`config.mk`:
```
export PLATFORM = asap7
export DESIGN_NAME = snes_load_ctrl_flat
export DESIGN_NICKNAME = d
export VERILOG_FILES = /design/src/rtl/snes_load_pkg.sv /design/src/rtl/snes_load_ctrl_if.sv /design/src/rtl/snes_load_fifo.sv /design/src/rtl/snes_load_ctrl.sv /design/src/flat_wrapper.sv
export SDC_FILE = /design/constraint.sdc
export NUM_CORES = 1
export LEC_CHECK = 0
export BUFFER_PORTS_ARGS = -buffer_cell BUFx2_ASAP7_75t_R
export CAP_MARGIN = 25
export CORE_ASPECT_RATIO = 0.8
export CORE_MARGIN = 1.5
export CORE_UTILIZATION = 60
export CORNER = WC
export DETAILED_ROUTE_END_ITERATION = 7
export PLACE_DENSITY = 0.83
export SLEW_MARGIN = 20
export SYNTH_ARGS = -nofsm -noshare
export SYNTH_HDL_FRONTEND = slang
export SYNTH_SLANG_ARGS = --single-unit
```
`constraint.sdc`:
```
# times in ps, capacitances in fF
create_clock -name clk -period 610 [get_ports clk]
set_clock_uncertainty 10 [all_clocks]
set_input_delay 30.5 -clock clk [delete_from_list [all_inputs] [get_ports clk]]
set_output_delay 30.5 -clock clk [all_outputs]
set_load 5 [all_outputs]
```
`src/rtl/snes_load_pkg.sv`:
```
`default_nettype none
// +----------------------------------------------------------------------+
// | snes_load_pkg                                                        |
// | Shared types, address-space codes and mask helpers for the loader.   |
// | Rev 1.0 - initial release                                            |
// +----------------------------------------------------------------------+
package snes_load_pkg;

    typedef enum logic [1:0] {
        TOP_IDLE    = 2'd0,
        TOP_LOADING = 2'd1,
        TOP_FLUSH   = 2'd2,
        TOP_DONE    = 2'd3
    } top_state_t;

    typedef enum logic [1:0] {
        ENG_IDLE  = 2'd0,
        ENG_ISSUE = 2'd1,
        ENG_GUARD = 2'd2,
        ENG_WAITB = 2'd3
    } eng_state_t;

    localparam logic [7:0] SPACE_ROM  = 8'h00;
    localparam logic [7:0] SPACE_CFG  = 8'hFE;
    localparam logic [7:0] SPACE_CTRL = 8'hFF;
    localparam int         RAM_CODE_MAX = 10;

    typedef struct packed {
        logic [24:0] addr;
        logic [15:0] data;
    } load_word_t;

    function automatic logic [23:0] ram_mask_of(input logic [7:0] code);
        logic [3:0] c;
        c = (code > 8'(RAM_CODE_MAX)) ? 4'(RAM_CODE_MAX) : code[3:0];
        if (c == 4'd0) begin
            return 24'h000000;
        end
        return (24'd1024 << c) - 24'd1;
    endfunction

    // Every bit at or below the most significant set bit becomes 1.
    function automatic logic [23:0] smear(input logic [23:0] x);
        logic [23:0] m;
        for (int i = 0; i < 24; i++) begin
            m[i] = |(x >> i);
        end
        return m;
    endfunction

endpackage
`default_nettype wire

```
`src/rtl/snes_load_ctrl_if.sv`:
```
`default_nettype none
// +----------------------------------------------------------------------+
// | snes_load_ctrl_if                                                    |
// | SPI byte bus in, SDRAM load port and core status out.                |
// | Rev 1.0 - initial release                                            |
// +----------------------------------------------------------------------+
interface snes_load_ctrl_if;
    logic        spi_wr;
    logic [31:0] spi_addr;
    logic [7:0]  spi_data;
    logic        ram_busy;
    logic [24:0] load_addr;
    logic [15:0] load_data;
    logic        load_wr;
    logic        load_done;
    logic        sys_reset;
    logic [7:0]  rom_type;
    logic [23:0] rom_mask;
    logic [23:0] ram_mask;
    logic        overflow;
    logic [15:0] checksum;

    modport slave (
        input  spi_wr, spi_addr, spi_data, ram_busy,
        output load_addr, load_data, load_wr, load_done, sys_reset,
               rom_type, rom_mask, ram_mask, overflow, checksum
    );

    modport master (
        output spi_wr, spi_addr, spi_data, ram_busy,
        input  load_addr, load_data, load_wr, load_done, sys_reset,
               rom_type, rom_mask, ram_mask, overflow, checksum
    );
endinterface
`default_nettype wire

```
`src/rtl/snes_load_fifo.sv`:
```
`default_nettype none
// +----------------------------------------------------------------------+
// | snes_load_fifo                                                       |
// | Synchronous word+address FIFO with push, pop, clear, full and empty. |
// | Rev 1.0 - initial release                                            |
// +----------------------------------------------------------------------+
module snes_load_fifo
    import snes_load_pkg::*;
#(
    parameter int DEPTH = 4
) (
    input  wire logic       clk,
    input  wire logic       rst,
    input  wire logic       i_clr,
    input  wire logic       i_push,
    input  load_word_t      i_push_word,
    input  wire logic       i_pop,
    output load_word_t      o_head,
    output logic            o_full,
    output logic            o_empty
);
    localparam int AW = $clog2(DEPTH);

    load_word_t    r_mem [DEPTH];
    logic [AW:0]   r_wr_ptr;
    logic [AW:0]   r_rd_ptr;

    assign o_empty = (r_wr_ptr == r_rd_ptr);
    assign o_full  = (r_wr_ptr[AW] != r_rd_ptr[AW]) &&
                     (r_wr_ptr[AW-1:0] == r_rd_ptr[AW-1:0]);
    assign o_head  = r_mem[r_rd_ptr[AW-1:0]];

    always_ff @(posedge clk) begin
        if (i_push && !o_full) begin
            r_mem[r_wr_ptr[AW-1:0]] <= i_push_word;
        end
    end

    always_ff @(posedge clk) begin
        if (rst || i_clr) begin
            r_wr_ptr <= '0;
            r_rd_ptr <= '0;
        end else begin
            if (i_push && !o_full) begin
                r_wr_ptr <= r_wr_ptr + 1'b1;
            end
            if (i_pop && !o_empty) begin
                r_rd_ptr <= r_rd_ptr + 1'b1;
            end
        end
    end
endmodule
`default_nettype wire

```
`src/rtl/snes_load_ctrl.sv`:
```
`default_nettype none
// +----------------------------------------------------------------------+
// | snes_load_ctrl                                                       |
// | Streams ROM bytes from the SPI bus into SDRAM as 16-bit word writes. |
// | Optional macro LOAD_CHECKSUM_EN builds the ROM byte checksum.        |
// | Rev 1.0 - initial release                                            |
// +----------------------------------------------------------------------+
module snes_load_ctrl
    import snes_load_pkg::*;
#(
    parameter int C_FIFO_DEPTH = 4,
    parameter int C_GUARD      = 2
) (
    input  wire logic           clk,
    input  wire logic           reset,
    snes_load_ctrl_if.slave     bus
);
    localparam int GW = (C_GUARD > 1) ? $clog2(C_GUARD) : 1;

    top_state_t  r_top, w_top_next;
    eng_state_t  r_eng, w_eng_next;
    logic        r_spi_wr_d, r_ev;
    logic [31:0] r_ev_addr;
    logic [7:0]  r_ev_data;
    logic        r_pending, r_overflow, r_load_wr;
    logic [7:0]  r_low, r_rom_type;
    logic [22:0] r_low_word;
    logic [23:0] r_max_off, r_rom_mask, r_ram_mask;
    logic [24:0] r_load_addr;
    logic [15:0] r_load_data;
    logic [GW-1:0] r_guard_cnt;

    logic        w_push, w_fifo_clr, w_load_req, w_rom_acc, w_done_enter, w_issue;
    logic        w_fifo_full, w_fifo_empty;
    load_word_t  w_push_word, w_head;

    wire logic [7:0]  w_space     = r_ev_addr[31:24];
    wire logic [23:0] w_off       = r_ev_addr[23:0];
    wire logic        w_is_rom    = r_ev && (w_space == SPACE_ROM);
    wire logic        w_is_cfg    = r_ev && (w_space == SPACE_CFG);
    wire logic        w_ctrl_load = r_ev && (w_space == SPACE_CTRL) &&  r_ev_data[0];
    wire logic        w_ctrl_fin  = r_ev && (w_space == SPACE_CTRL) && !r_ev_data[0];

    always_ff @(posedge clk) begin
        if (reset) begin
            r_spi_wr_d <= 1'b0;
            r_ev       <= 1'b0;
            r_ev_addr  <= '0;
            r_ev_data  <= '0;
        end else begin
            r_spi_wr_d <= bus.spi_wr;
            r_ev       <= bus.spi_wr && !r_spi_wr_d;
            if (bus.spi_wr && !r_spi_wr_d) begin
                r_ev_addr <= bus.spi_addr;
                r_ev_data <= bus.spi_data;
            end
        end
    end

    always_ff @(posedge clk) begin
        if (reset) begin
            r_top <= TOP_IDLE;
            r_eng <= ENG_IDLE;
        end else begin
            r_top <= w_top_next;
            r_eng <= w_eng_next;
        end
    end

    always_comb begin
        w_top_next   = r_top;
        w_push       = 1'b0;
        w_push_word  = '0;
        w_fifo_clr   = 1'b0;
        w_load_req   = 1'b0;
        w_rom_acc    = 1'b0;
        w_done_enter = 1'b0;
        case (r_top)
            TOP_IDLE, TOP_DONE: begin
                if (w_ctrl_load) begin
                    w_top_next = TOP_LOADING;
                    w_load_req = 1'b1;
                end
            end
            TOP_LOADING: begin
                if (w_ctrl_load) begin
                    w_load_req = 1'b1;
                end else if (w_ctrl_fin) begin
                    w_top_next = TOP_FLUSH;
                end else if (w_is_rom) begin
                    w_rom_acc = 1'b1;
                    if (w_off[0]) begin
                        w_push      = 1'b1;
                        w_push_word = '{addr: {1'b0, w_off[23:1], 1'b0},
                                        data: {r_ev_data, r_pending ? r_low : 8'hFF}};
                    end
                end
            end
            TOP_FLUSH: begin
                if (w_ctrl_load) begin
                    w_top_next = TOP_LOADING;
                    w_load_req = 1'b1;
                    w_fifo_clr = 1'b1;
                end else if (r_pending) begin
                    w_push      = 1'b1;
                    w_push_word = '{addr: {1'b0, r_low_word, 1'b0}, data: {8'hFF, r_low}};
                end else if (w_fifo_empty && (r_eng == ENG_IDLE)) begin
                    w_top_next   = TOP_DONE;
                    w_done_enter = 1'b1;
                end
            end
            default: w_top_next = TOP_IDLE;
        endcase
    end

    always_ff @(posedge clk) begin
        if (reset) begin
            r_pending  <= 1'b0;
            r_low      <= '0;
            r_low_word <= '0;
            r_max_off  <= '0;
            r_overflow <= 1'b0;
            r_rom_type <= '0;
            r_rom_mask <= '0;
            r_ram_mask <= '0;
        end else begin
            if (w_load_req) begin
                r_pending  <= 1'b0;
                r_max_off  <= '0;
                r_overflow <= 1'b0;
            end else begin
                if (w_rom_acc) begin
                    if (!w_off[0]) begin
                        r_low      <= r_ev_data;
                        r_low_word <= w_off[23:1];
                        r_pending  <= 1'b1;
                    end else begin
                        r_pending <= 1'b0;
                    end
                    if (w_off > r_max_off) begin
                        r_max_off <= w_off;
                    end
                end else if (w_push) begin
                    r_pending <= 1'b0;
                end
                if (w_push && w_fifo_full) begin
                    r_overflow <= 1'b1;
                end
            end
            if (w_done_enter) begin
                r_rom_mask <= smear(r_max_off);
            end
            if (w_is_cfg) begin
                if (!r_ev_addr[0]) begin
                    r_rom_type <= r_ev_data;
                end else begin
                    r_ram_mask <= ram_mask_of(r_ev_data);
                end
            end
        end
    end

    snes_load_fifo #(.DEPTH(C_FIFO_DEPTH)) u_fifo (
        .clk         (clk),
        .rst         (reset),
        .i_clr       (w_fifo_clr),
        .i_push      (w_push),
        .i_push_word (w_push_word),
        .i_pop       (w_issue),
        .o_head      (w_head),
        .o_full      (w_fifo_full),
        .o_empty     (w_fifo_empty)
    );

    // An abort can empty the FIFO under a waiting ISSUE; fall back to IDLE then.
    always_comb begin
        w_eng_next = r_eng;
        w_issue    = 1'b0;
        case (r_eng)
            ENG_IDLE:  if (!w_fifo_empty) w_eng_next = ENG_ISSUE;
            ENG_ISSUE: begin
                if (w_fifo_empty) begin
                    w_eng_next = ENG_IDLE;
                end else if (!bus.ram_busy) begin
                    w_issue    = 1'b1;
                    w_eng_next = ENG_GUARD;
                end
            end
            ENG_GUARD: if (r_guard_cnt == GW'(C_GUARD - 1)) w_eng_next = ENG_WAITB;
            ENG_WAITB: if (!bus.ram_busy) w_eng_next = ENG_IDLE;
            default:   w_eng_next = ENG_IDLE;
        endcase
    end

    always_ff @(posedge clk) begin
        if (reset) begin
            r_guard_cnt <= '0;
            r_load_wr   <= 1'b0;
            r_load_addr <= '0;
            r_load_data <= '0;
        end else begin
            r_guard_cnt <= (r_eng == ENG_GUARD) ? r_guard_cnt + 1'b1 : '0;
            r_load_wr   <= w_issue;
            if (w_issue) begin
                r_load_addr <= w_head.addr;
                r_load_data <= w_head.data;
            end
        end
    end

`ifdef LOAD_CHECKSUM_EN
    logic [15:0] r_checksum;
    always_ff @(posedge clk) begin
        if (reset || w_load_req) begin
            r_checksum <= '0;
        end else if (w_rom_acc) begin
            r_checksum <= r_checksum + {8'h00, r_ev_data};
        end
    end
    assign bus.checksum = r_checksum;
`else
    assign bus.checksum = 16'h0000;
`endif

    assign bus.load_wr   = r_load_wr;
    assign bus.load_addr = r_load_addr;
    assign bus.load_data = r_load_data;
    assign bus.load_done = (r_top == TOP_DONE);
    assign bus.sys_reset = (r_top != TOP_DONE);
    assign bus.rom_type  = r_rom_type;
    assign bus.rom_mask  = r_rom_mask;
    assign bus.ram_mask  = r_ram_mask;
    assign bus.overflow  = r_overflow;
endmodule
`default_nettype wire
```
`src/flat_wrapper.sv`:
```
// flat-port wrapper written by rule: the top's interface ports become plain ports
module snes_load_ctrl_flat import snes_load_pkg::*;
#(
    parameter int C_FIFO_DEPTH = 4,
    parameter int C_GUARD      = 2
)
  (clk, reset, bus_spi_wr, bus_spi_addr, bus_spi_data, bus_ram_busy, bus_load_addr, bus_load_data, bus_load_wr, bus_load_done, bus_sys_reset, bus_rom_type, bus_rom_mask, bus_ram_mask, bus_overflow, bus_checksum);
  snes_load_ctrl_if bus_i ();
  input  wire logic clk;
  input  wire logic reset;
  input wire logic [$bits(bus_i.spi_wr)-1:0] bus_spi_wr;
  input wire logic [$bits(bus_i.spi_addr)-1:0] bus_spi_addr;
  input wire logic [$bits(bus_i.spi_data)-1:0] bus_spi_data;
  input wire logic [$bits(bus_i.ram_busy)-1:0] bus_ram_busy;
  output wire logic [$bits(bus_i.load_addr)-1:0] bus_load_addr;
  output wire logic [$bits(bus_i.load_data)-1:0] bus_load_data;
  output wire logic [$bits(bus_i.load_wr)-1:0] bus_load_wr;
  output wire logic [$bits(bus_i.load_done)-1:0] bus_load_done;
  output wire logic [$bits(bus_i.sys_reset)-1:0] bus_sys_reset;
  output wire logic [$bits(bus_i.rom_type)-1:0] bus_rom_type;
  output wire logic [$bits(bus_i.rom_mask)-1:0] bus_rom_mask;
  output wire logic [$bits(bus_i.ram_mask)-1:0] bus_ram_mask;
  output wire logic [$bits(bus_i.overflow)-1:0] bus_overflow;
  output wire logic [$bits(bus_i.checksum)-1:0] bus_checksum;
  assign bus_i.spi_wr = bus_spi_wr;
  assign bus_i.spi_addr = bus_spi_addr;
  assign bus_i.spi_data = bus_spi_data;
  assign bus_i.ram_busy = bus_ram_busy;
  assign bus_load_addr = bus_i.load_addr;
  assign bus_load_data = bus_i.load_data;
  assign bus_load_wr = bus_i.load_wr;
  assign bus_load_done = bus_i.load_done;
  assign bus_sys_reset = bus_i.sys_reset;
  assign bus_rom_type = bus_i.rom_type;
  assign bus_rom_mask = bus_i.rom_mask;
  assign bus_ram_mask = bus_i.ram_mask;
  assign bus_overflow = bus_i.overflow;
  assign bus_checksum = bus_i.checksum;
  snes_load_ctrl #(.C_FIFO_DEPTH(C_FIFO_DEPTH), .C_GUARD(C_GUARD)) u_core (.clk(clk), .reset(reset), .bus(bus_i));
endmodule
```
==> impl_results.md, run 1 <==
* Setup Buffers After CTS at 0
* Hold-critical path depth at 4
* Horizontal die dimension at roughly 26 um
* Final worst path period need at 585 ps
* Number of vias per cell at 7.70
* Total leakage power at 3.64 uW
* Final sum of negative setup slack at 0 ps
* Maximum clock insertion buffer count at 3
* Overall overflow remaining after global route at 0
* Die Y-Extent at 21.0 um
* Number of fill cells in the layout at 1,894
* Routed M3 length at 2.04 mm
* Transition at the pin with the smallest max-transition slack at 247 ps
* Power density of the placed cells at 3860 nW/um2
* Data required time at the worst endpoint at approximately 700 ps
* Setup repair after global routing missed its margin: false
* Number of sinks driven by the clock tree at 348
* Setup CP Type: reg -> reg
* DRT iter0 DRCs at roughly 450
* Clock tree from TritonCTS: built
* Yosys Warn Count at 1
* Register area share after synthesis at 41.7%
* Cell area after synthesis at 243 um2
* Clock transition at the registers of the reported paths at 24 ps
* Crit path top cell by count: AND4x1
* Worst Reg2Reg Path Length in Cells at 7
* Worst hold margin at 8.43 ps
* Worst setup SP type: flip-flop
* Data arrival time of the critical path at 689 ps
* Overall via count from detail_route at 15,800
* Endpoints failing hold at 0
* Wirelength, routed at 4.54 mm
* Number of clock buffers inserted by TritonCTS at 19
* Count of boundary I/O pins at ~160
* H-tree lvl count at 1
* Die footprint at 536 um2
* Number of standard cells after synthesis at around 1,800
* Kind of end point of the critical path: flip-flop
* Longest individual stage delay on the worst path at ~110 ps
* Detail Route Antenna Nets at 0
* Number of remaining DRC errors at 0
* Core area at approximately 400 um2
* Number of iterations in the first detailed-routing pass at 6
* Buffer type at the clock tree root: BUFx8
* Class of the tightest hold or removal check: in -> reg
* Last weighted congestion value of the routability-driven placer at 0.552
* Primary FF master, synth: DFFHQNx1
* M4 wire length at 477 um
* Global-route usage over all layers at about 9.9%
* Peak Freq at 1710 MHz
* Maximum ir drop on the vdd rail at about 2 mV
* Hpwl dp at between 3 and 4 mm
* Crit-path max FO at 24
* Count of pins over their slew limit at 0
* Critical path's slowest cell: OA31x2
* Proportion of register bits with asynchronous set or reset after synthesis at 0%
* Site row count at 66
* Pin count of the biggest net entering global routing at 120
* Count of antenna diodes in the layout at 0
* Sum of routed wire segments on M2 at 1.91 mm
* Fraction of layout cells with a size suffix above 1 at a little over two fifths
* Run status: complete, no violations
* Global-route wire length before repair at 7.11 mm
* Number of maximum-capacitance constraint violations at 0
* Final net count at roughly 1,900
* Relative slew slack at around 23%
* Final cycle utilization of the critical path at a little over nine tenths
* Wirelength per Cell at roughly 2.2 um
* Buffers added on ports at 138
* Growth of design area from synthesis to finish at 5.79%
* Avg Inst Size Synth at ~0.13 um2
* Register bit total from synthesis at 348
* Later-pin clock latency in the skew report at roughly 120 ps
* Cells traversed along the worst timing path: INVx1 > OA222x2 > AND4x1 > AND4x1 > NOR2x1 > OA31x2 > OA221x2
* Number of gates given a new drive strength after cts at 0
* Via count of the first global-routing pass at between 10,000 and 15,000
* Starting density of the core at 60.7%
* Number of library cell types mapped by synthesis at 36
* Final setup fails at 0
==> through the flow <==
step                total power (uW)  cells  util, %  instance area (um2)  setup slack (ps)
global placement                 615   1886     59.8                  239              43.7
global route                    1010   2048     64.2                  257              8.13
finish                           993   2048     64.2                  257              25.4
CTS                              994   2042     64.0                  256              35.1
detailed placement               615   1886     59.8                  239              41.0
floorplan                        613   1868        -                  244              59.2
==> critical path, delay by kind of cell, from the launching register on <==
kind / cells / cell delay, ps
AO/OA/AOI/OAI: 3 / 266
flip-flops: 1 / 105
AND/OR/NAND/NOR: 3 / 133
buffers and inverters: 1 / 52
==> sequential cells by signal, indices dropped and copies added, names as in the netlist, 8 cells and up <==
register / flops
u_core.bus.rom_mask: 24
u_core.bus.ram_mask: 10
u_core.r_ev_data: 8
u_core.bus.load_data: 16
u_core.r_max_off: 24
u_core.r_ev_addr: 32
u_core.r_low: 8
u_core.r_low_word: 23
u_core.u_fifo.r_mem: 156
u_core.bus.load_addr: 23
u_core.bus.rom_type: 8
==> Yosys cell counts, types with 10 or more instances <==
cell	number	area share [%]
BUFx3	19	0.68
XNOR2x2	19	1.3
NAND2x1	285	10
AO21x1	10	0.36
OR3x1	75	2.7
BUFx2	258	7.7
OAI22x1	23	1.4
AOI211x1	59	4.2
DFFHQNx1	348	42
OA21x2	173	7.3
AND3x1	19	0.68
OA211x2	170	8.2
AND4x1	16	0.67
INVx1	195	3.5
AND2x2	62	2.2
OAI21x1	12	0.58
OA221x2	24	2.3
BUFx6f	14	0.84
NOR2x1	11	0.40
==> per-layer routing <==
layer | vias up | GRT usage [%] | part of all wire, %
M6 | 0 | 0 | 0.044
M1 | 6149 | - | -
M5 | 2 | 1.35 | 2.4
M7 | - | 0 | 0
M2 | 8498 | 26.3 | 42
M4 | 132 | 2.48 | 11
M3 | 996 | 18.2 | 45
==> cells by family (layout without fill, tap and decap cells) <==
group	count (synthesis)	after routing	synth area share, %
other cells	1	22	0.0180
fa+ha+maj	4	4	0.216
compound gates	496	496	25.8
xor+xnor	22	22	1.45
flops	348	348	41.7
buf+inv	486	534	12.8
simple gates	490	490	18.0
==> placed cells by master (no fill, tap or decap), types with 4 or more instances in the layout <==
cell type  count
AND2x2        62
MAJx2          4
AND5x1         7
AND4x1        16
NAND2x1      285
DFFHQNx1     346
AO21x1        10
OR3x1         75
NOR2x1        11
XNOR2x2       19
OA21x2       173
AOI22x1        6
BUFx16f       18
BUFx6f         6
OAI22x1       23
BUFx5          9
INVx3          4
AND3x1        19
BUFx2        283
BUFx3          8
OR2x2          6
TIELOx1       22
INVx1        192
OAI21x1       12
AO221x1        7
OR4x1          4
AO22x1         4
OA211x2      170
AOI211x1      59
AOI21x1        4
OA221x2       24
==> cell type report <==
type	count	area (um2)	area share, %
multi-input cells	1012	111	43.0
clock inverters	4	0.321	0.125
repair buffers	307	23.8	9.26
flip-flops and latches	348	102	39.5
tie cells	22	0.962	0.374
clock buffers	28	7.57	2.94
inverters	195	8.59	3.34
well taps	132	3.85	1.50
==> final timing paths <==
kind	from	to	slack (ps)
worst max-delay path	u_core.r_ev_addr[20]$_SDFFE_PP0P_	u_core.r_max_off[17]$_SDFFE_PP0P_	25
worst min-delay path	bus_spi_addr[19]	u_core.r_ev_addr[19]$_SDFFE_PP0P_	8
worst max register to register	u_core.r_ev_addr[20]$_SDFFE_PP0P_	u_core.r_max_off[17]$_SDFFE_PP0P_	25
worst min register to register	u_core.bus.rom_mask[17]$_SDFFE_PP0P_	u_core.bus.rom_mask[17]$_SDFFE_PP0P_	76
==> power by group <==
group | leakage (uW) | switching [uW] | total, uW | internal, uW
clock | 0.167 | 176 | 383 | 206
combinational | 2.45 | 31.2 | 64.0 | 30.4
sequential | 1.02 | 8.02 | 546 | 537
==> timing repair <==
action	in CTS	in global routing
endpoints found under the setup margin	0	0
hold buffers	124	4
endpoints found under the hold margin	54	4
No activity file was read; power rests on OpenSTA's default activity.
==> run 2, diff against run 1 <==
- CORE_UTILIZATION: 60 -> 63
- PLACE_DENSITY: 0.83 -> 0.86
- clock period: 610 -> 700 ps (I/O delays scaled with it)
==> run 2 against run 1 <==
Effect of this change:
- critical path depth is the same
- combinational power fell by 14%
- power is 10% lower
- register-to-register slack gained 52 ps
- flip-flop and latch count did not move
- largest power group unchanged
- core utilization up 3.6 points
- count of clock-buffer cells in the layout is 6 higher
- highest routed layer is now M5
==> impl_results.md, run 2 (synthesis results as in run 1) <==
* Max FFs per register at 156 (unchanged)
* Clock tree from TritonCTS: built
* Setup Buffers After CTS at 0 (unchanged)
* DRT iter0 DRCs at 421 (-6.7%)
* Setup repair after global routing missed its margin: false
* Maximum clock insertion buffer count at 3 (unchanged)
* Number of vias per cell at 7.81 (+1.4%)
* Longest individual stage delay on the worst path at 114 ps (+3 ps)
* Final setup fails at 0 (unchanged)
* Crit path buffers/inverters at 1 (unchanged)
* Worst setup SP type: flip-flop
* Die Y-Extent at 20.6 um (-2.1%)
* Buffers added on ports at 138 (unchanged)
* Starting density of the core at 64.2% (+3.4 points)
* Transition at the pin with the smallest max-transition slack at 246 ps (-1.11 ps)
* Final cycle utilization of the critical path at 88.9% (-6.9 points)
* Pin count of the biggest net entering global routing at 120 (unchanged)
* Setup CP Type: reg -> reg
* Critical path's slowest cell: BUFx3
* Count of antenna diodes in the layout at 0 (unchanged)
* Cells traversed along the worst timing path: OR4x1 > OR4x1 > NAND3x1 > BUFx3 > NAND2x1 > OA21x2 > OA21x2
* Die footprint at 513 um2 (-4.2%)
* Final sum of negative setup slack at 0 ps (unchanged)
* Routed M3 length at 2.11 mm (+3.8%)
* Crit-path max FO at 32 (+33%)
* Overall via count from detail_route at 15,900 (+0.67%)
* Total leakage power at 3.63 uW (-0.19%)
* Later-pin clock latency in the skew report at 128 ps (+4 ps)
* Horizontal die dimension at 25.0 um (-2.1%)
* Final worst path period need at 622 ps (+37.8 ps)
* Number of maximum-capacitance constraint violations at 0 (unchanged)
* Delay-heaviest family, CP: simple AND/OR/NAND/NOR gates
* Site row count at 64 (-3.0%)
* Hold path startpoint: bus_spi_addr[23]
* Maximum ir drop on the vdd rail at 2.47 mV (+27%)
* Number of iterations in the first detailed-routing pass at 4 (-2)
* Most frequent standard cell in the layout excluding fill and tap cells: DFFHQNx1
* Kind of end point of the critical path: flip-flop
* Global-route wire length before repair at 7.19 mm (+1.2%)
* Core area at 379 um2 (-5.4%)
* Global-route usage over all layers at 10.4% (+0.49 points)
* Detail Route Antenna Nets at 0 (unchanged)
* Data arrival time of the critical path at 724 ps (+35 ps)
* Fraction of layout cells with a size suffix above 1 at 41.9% (-0.33 points)
* Buffer type at the clock tree root: BUFx8
* Relative slew slack at 23.1% (+0.35 points)
* Hpwl dp at 2.95 mm (-1.8%)
* H-tree lvl count at 1 (unchanged)
* Minimum setup slack among reg-to-reg paths at 78 ps (+52 ps)
* Number of gates given a new drive strength after cts at 0 (unchanged)
* Power density of the placed cells at 3480 nW/um2 (-9.9%)
* Number of sinks driven by the clock tree at 348 (unchanged)
* Number of remaining DRC errors at 0 (unchanged)
* Number of clock buffers inserted by TritonCTS at 20 (+1)
* Commonest cells after routing, fill and taps aside: DFFHQNx1, NAND2x1, BUFx2
* Count of pins over their slew limit at 0 (unchanged)
* Wirelength per Cell at 2.26 um (+1.9%)
* Run status: complete, no violations
* Peak Freq at 1610 MHz (-6.1%)
* Via count of the first global-routing pass at 14,100 (+2.5%)
* Crit path from: u_core.r_ev_addr[25]$_SDFFE_PP0P_
* M4 wire length at 486 um (+1.9%)
* Endpoints failing hold at 0 (unchanged)
* Data required time at the worst endpoint at 802 ps (+87 ps)
* R2r startpoint: u_core.r_ev_addr[25]$_SDFFE_PP0P_
* Class of the tightest hold or removal check: in -> reg
* Growth of design area from synthesis to finish at 5.66%
* Overall overflow remaining after global route at 0 (unchanged)
* Count of boundary I/O pins at 161 (unchanged)
* Last weighted congestion value of the routability-driven placer at 0.569 (+3.0%)
* CTS Hold Buffers Added at 128 (+3.2%)
* Number of fill cells in the layout at 1,751 (-7.6%)
* Sum of routed wire segments on M2 at 1.87 mm (-2.4%)
* Final net count at 1,937 (-0.62%)
* Clock transition at the registers of the reported paths at 23 ps (about the same)
* Worst hold margin at 5.41 ps (-3.02 ps)
* Wirelength, routed at 4.59 mm (+1.2%)
-- run 2: changes by cell type in the layout (fill, tap and decap cells not counted) --
| cell | before | now |
|---|---|---|
| BUFx4f | 3 | 1 |
| BUFx24 | 2 | 4 |
| INVx3 | 4 | 1 |
| INVx5 | 1 | 0 |
| BUFx6f | 6 | 5 |
| BUFx2 | 283 | 282 |
| BUFx5 | 9 | 1 |
| BUFx10 | 3 | 6 |
-- run 2: routing by layer --
| layer | global-route usage [%] | up-vias | part of all wire, % |
|---|---|---|---|
| M7 | 0 | - | 0 |
| M4 | 2.39 | 134 | 11 |
| M5 | 1.73 | 0 | 2.7 |
| M2 | 26.9 | 8642 | 41 |
| M3 | 19.6 | 980 | 46 |
| M6 | 0 | 0 | 0 |
| M1 | - | 6126 | - |
-- run 2: cell type report --
cell class	instances	area, um2	share of cell area [%]
inverters	195	8.59	3.34
multi-input cells	1012	111	43.0
flip-flops and latches	348	102	39.5
clock buffers	34	8.81	3.43
tie cells	22	0.962	0.375
repair buffers	294	22.7	8.83
well taps	128	3.73	1.45
-- run 2: path summary, 6_finish.rpt --
kind                                           to  cells past startpoint
max           u_core.u_fifo.r_mem[0][6]$_DFFE_PP_                      7
min             u_core.r_ev_addr[23]$_SDFFE_PP0P_                      4
max reg2reg   u_core.u_fifo.r_mem[0][6]$_DFFE_PP_                      7
min reg2reg  u_core.bus.rom_mask[19]$_SDFFE_PP0P_                      1
-- run 2: where the power goes --
| group | leakage, uW | switching [uW] | total (uW) | internal (uW) |
|---|---|---|---|---|
| Clock | 0.188 | 155 | 361 | 206 |
| Combinational | 2.42 | 26.7 | 55.3 | 26.2 |
| Sequential | 1.02 | 8.03 | 477 | 468 |
-- run 2: metrics by stage --
| step | utilization [%] | power (uW) | setup slack [ps] | area, um2 | cells |
|---|---|---|---|---|---|
| finish | 67.8 | 894 | 77.5 | 257 | 2033 |
| global route | 67.8 | 910 | 63.6 | 257 | 2033 |
| CTS | 67.6 | 893 | 81.3 | 256 | 2031 |
| detailed placement | 62.8 | 536 | 96.2 | 238 | 1869 |
| global placement | 62.8 | 535 | 106 | 238 | 1869 |
| floorplan | - | 535 | 149 | 244 | 1868 |
-- run 2: worst reg2reg max path, stage delays in order (launching register included) --
cell and delay (ps):
DFFHQNx1 97, OR4x1 77, OR4x1 88, NAND3x1 41
BUFx3 114, NAND2x1 83, OA21x2 58, OA21x2 40
==> run 3, diff against run 2 <==
- PLACE_DENSITY: 0.86 -> unset
- PLACE_DENSITY_LB_ADDON: unset -> 0.08
==> run 3 against run 2 <==
Effect of this change:
- sequential share of layout area rose by 0.24 points
- critical path depth unchanged
- first-iteration DRC count down 11%
- register-to-register slack better by 7 ps
- core utilization down 0.41 points
- maximum frequency up 1.2%
- critical endpoint is now u_core.u_fifo.r_mem[0][7]$_DFFE_PP_
- largest cell class unchanged
- highest routed layer unchanged
==> impl_results.md, run 3 (synthesis results as in run 1) <==
* Hpwl dp at 2.94 mm (-0.37%)
* Non-Filler Instances at 2,032 (-0.049%)
* Growth of design area from synthesis to finish at 5.01%
* Final setup fails at 0 (unchanged)
* Clock group share of total power at 37.4% (-3.0 points)
* Commonest cells after routing, fill and taps aside: DFFHQNx1, NAND2x1, BUFx2
* Peak Freq at 1630 MHz (+1.2%)
* Last weighted congestion value of the routability-driven placer at 0.563 (-1.1%)
* Internal at 659 uW (-5.9%)
* Number of remaining DRC errors at 0 (unchanged)
* Clock tree from TritonCTS: built
* Final net count at 1,936 (-0.052%)
* CTS Hold Buffers Added at 127 (-0.78%)
* Wirelength per Cell at 2.26 um (-0.17%)
* Overall overflow remaining after global route at 0 (unchanged)
* Horizontal die dimension at 25.0 um (unchanged)
* Most frequent standard cell in the layout excluding fill and tap cells: DFFHQNx1
* Buffers added on ports at 138 (unchanged)
* Count of pins over their slew limit at 0 (unchanged)
* Final cycle utilization of the critical path at 87.9% (-1.0 points)
* Critical path's slowest cell: BUFx3
* H-tree lvl count at 1 (unchanged)
* Number of vias per cell at 7.67 (-1.8%)
* Worst Slack Setup Final at 84.8 ps (+7.24 ps)
* Clock transition at the registers of the reported paths at 23 ps (about the same)
* Die footprint at 513 um2 (unchanged)
* Via count of the first global-routing pass at 13,800 (-2.0%)
* Instance area at placement at 238 um2 (about the same)
* Data arrival time of the critical path at 718 ps (-6 ps)
* Run status: complete, no violations
* Count of antenna diodes in the layout at 0 (unchanged)
* Worst-case setup slack after placement at 94.0 ps (-2.18 ps)
* Later-pin clock latency in the skew report at 126 ps (-3 ps)
* Inst Count DP at 1,870 (+0.054%)
* Kind of end point of the critical path: flip-flop
* Relative slew slack at 11.4% (-12 points)
* Number of iterations in the first detailed-routing pass at 4 (unchanged)
* Starting density of the core at 64.2% (unchanged)
* Post-route cell area at 255 um2 (-0.61%)
* Wirelength, routed at 4.58 mm (-0.22%)
* Endpoints failing hold at 0 (unchanged)
* Fraction of layout cells with a size suffix above 1 at 41.9% (about the same)
* Worst setup SP type: flip-flop
* Sw frac at 22.1% (+0.92 points)
* Pin count of the biggest net entering global routing at 120 (unchanged)
* Global-route wire length before repair at 7.18 mm (-0.17%)
* Net switching power figure at 188 uW (-0.66%)
* Setup repair after global routing missed its margin: false
* Global-route usage over all layers at 10.4% (+0.066 points)
* Detail Route Antenna Nets at 0 (unchanged)
* Longest individual stage delay on the worst path at 115 ps (+2 ps)
* Number of gates given a new drive strength after cts at 0 (unchanged)
* Share of total power in sequential cells at 56.1% (+2.7 points)
* Max FFs per register at 156 (unchanged)
* Final sum of negative setup slack at 0 ps (unchanged)
* Maximum clock insertion buffer count at 3 (unchanged)
* Crit-path max FO at 32 (unchanged)
* Setup Buffers After CTS at 0 (unchanged)
* Worst hold margin at 6.61 ps (+1.19 ps)
* Setup CP Type: reg -> reg
* Transition at the pin with the smallest max-transition slack at 284 ps (+37.5 ps)
* Count of boundary I/O pins at 161 (unchanged)
* Total leakage power at 3.59 uW (-1.1%)
* Final worst path period need at 615 ps (-7.24 ps)
* Class of the tightest hold or removal check: in -> reg
* Site row count at 64 (unchanged)
* Data required time at the worst endpoint at 803 ps (about the same)
* Part of the power in combinational logic at 6.5% (+0.3 points)
* Number of clock buffers inserted by TritonCTS at 19 (-5.0%)
* Number of sinks driven by the clock tree at 348 (unchanged)
* Cells traversed along the worst timing path: OR4x1 > OR4x1 > NAND3x1 > BUFx3 > NAND2x1 > OA21x2 > OA21x2
* Number of maximum-capacitance constraint violations at 0 (unchanged)
* Core area at 379 um2 (unchanged)
* DRT iter0 DRCs at 375 (-11%)
* Die Y-Extent at 20.6 um (unchanged)
* Overall via count from detail_route at 15,600 (-1.9%)
* Buffer type at the clock tree root: BUFx8
* Power density of the placed cells at 3330 nW/um2 (-4.2%)
* Maximum ir drop on the vdd rail at 2.52 mV (+2.2%)
[run 3: worst max-delay path: cells and delay by family, from the launching register on]
kind	cells	cell delay, ps
compound gates	2	95
simple gates	4	284
flops	1	95
buf+inv	1	115
[run 3: final timing paths]
| path | start | endpoint | slack (ps) | cells past startpoint |
|---|---|---|---|---|
| setup / recovery | u_core.r_ev_addr[25]$_SDFFE_PP0P_ | u_core.u_fifo.r_mem[0][7]$_DFFE_PP_ | 85 | 7 |
| hold / removal | bus_spi_addr[12] | u_core.r_ev_addr[12]$_SDFFE_PP0P_ | 7 | 4 |
| setup reg to reg | u_core.r_ev_addr[25]$_SDFFE_PP0P_ | u_core.u_fifo.r_mem[0][7]$_DFFE_PP_ | 85 | 7 |
| hold reg to reg | u_core.bus.ram_mask[13]$_SDFFE_PP0P_ | u_core.bus.ram_mask[13]$_SDFFE_PP0P_ | 76 | 1 |
[run 3: area by class of cell]
cell class                      instances  area (um2)
Fill cell                            1892         124
Multi-Input combinational cell       1012         111
Sequential cell                       348         102
Timing Repair Buffer                  294        22.6
Inverter                              195        8.59
Clock buffer                           30        7.12
Tap cell                              128        3.73
Tie cell                               22       0.962
Clock inverter                          3       0.248
[run 3: power groups by stage]
| stage | Combinational [uW] | Sequential [uW] | Clock (uW) |
|---|---|---|---|
| floorplan | 45.2 | 489 | 0 |
| global placement | 43.4 | 493 | 0 |
| finish | 55.0 | 477 | 318 |
| detailed placement | 43.5 | 493 | 0 |
| CTS | 53.8 | 477 | 320 |
| global route | 57.1 | 477 | 333 |
[run 3: per-stage QoR]
step	utilization, %	total power (uW)
finish	67.4	851
detailed placement	62.8	536
floorplan	-	535
global route	67.4	867
CTS	67.2	851
global placement	62.8	536
[run 3: per-layer routing]
metal / share of wire (%) / wire [um] / track usage [%]
M7: 0 / 0 / 0
M6: 0 / 0 / 0
M3: 44 / 2030 / 19.1
M4: 9.1 / 419 / 2.68
M2: 44 / 2000 / 27.4
M5: 2.9 / 134 / 1.93
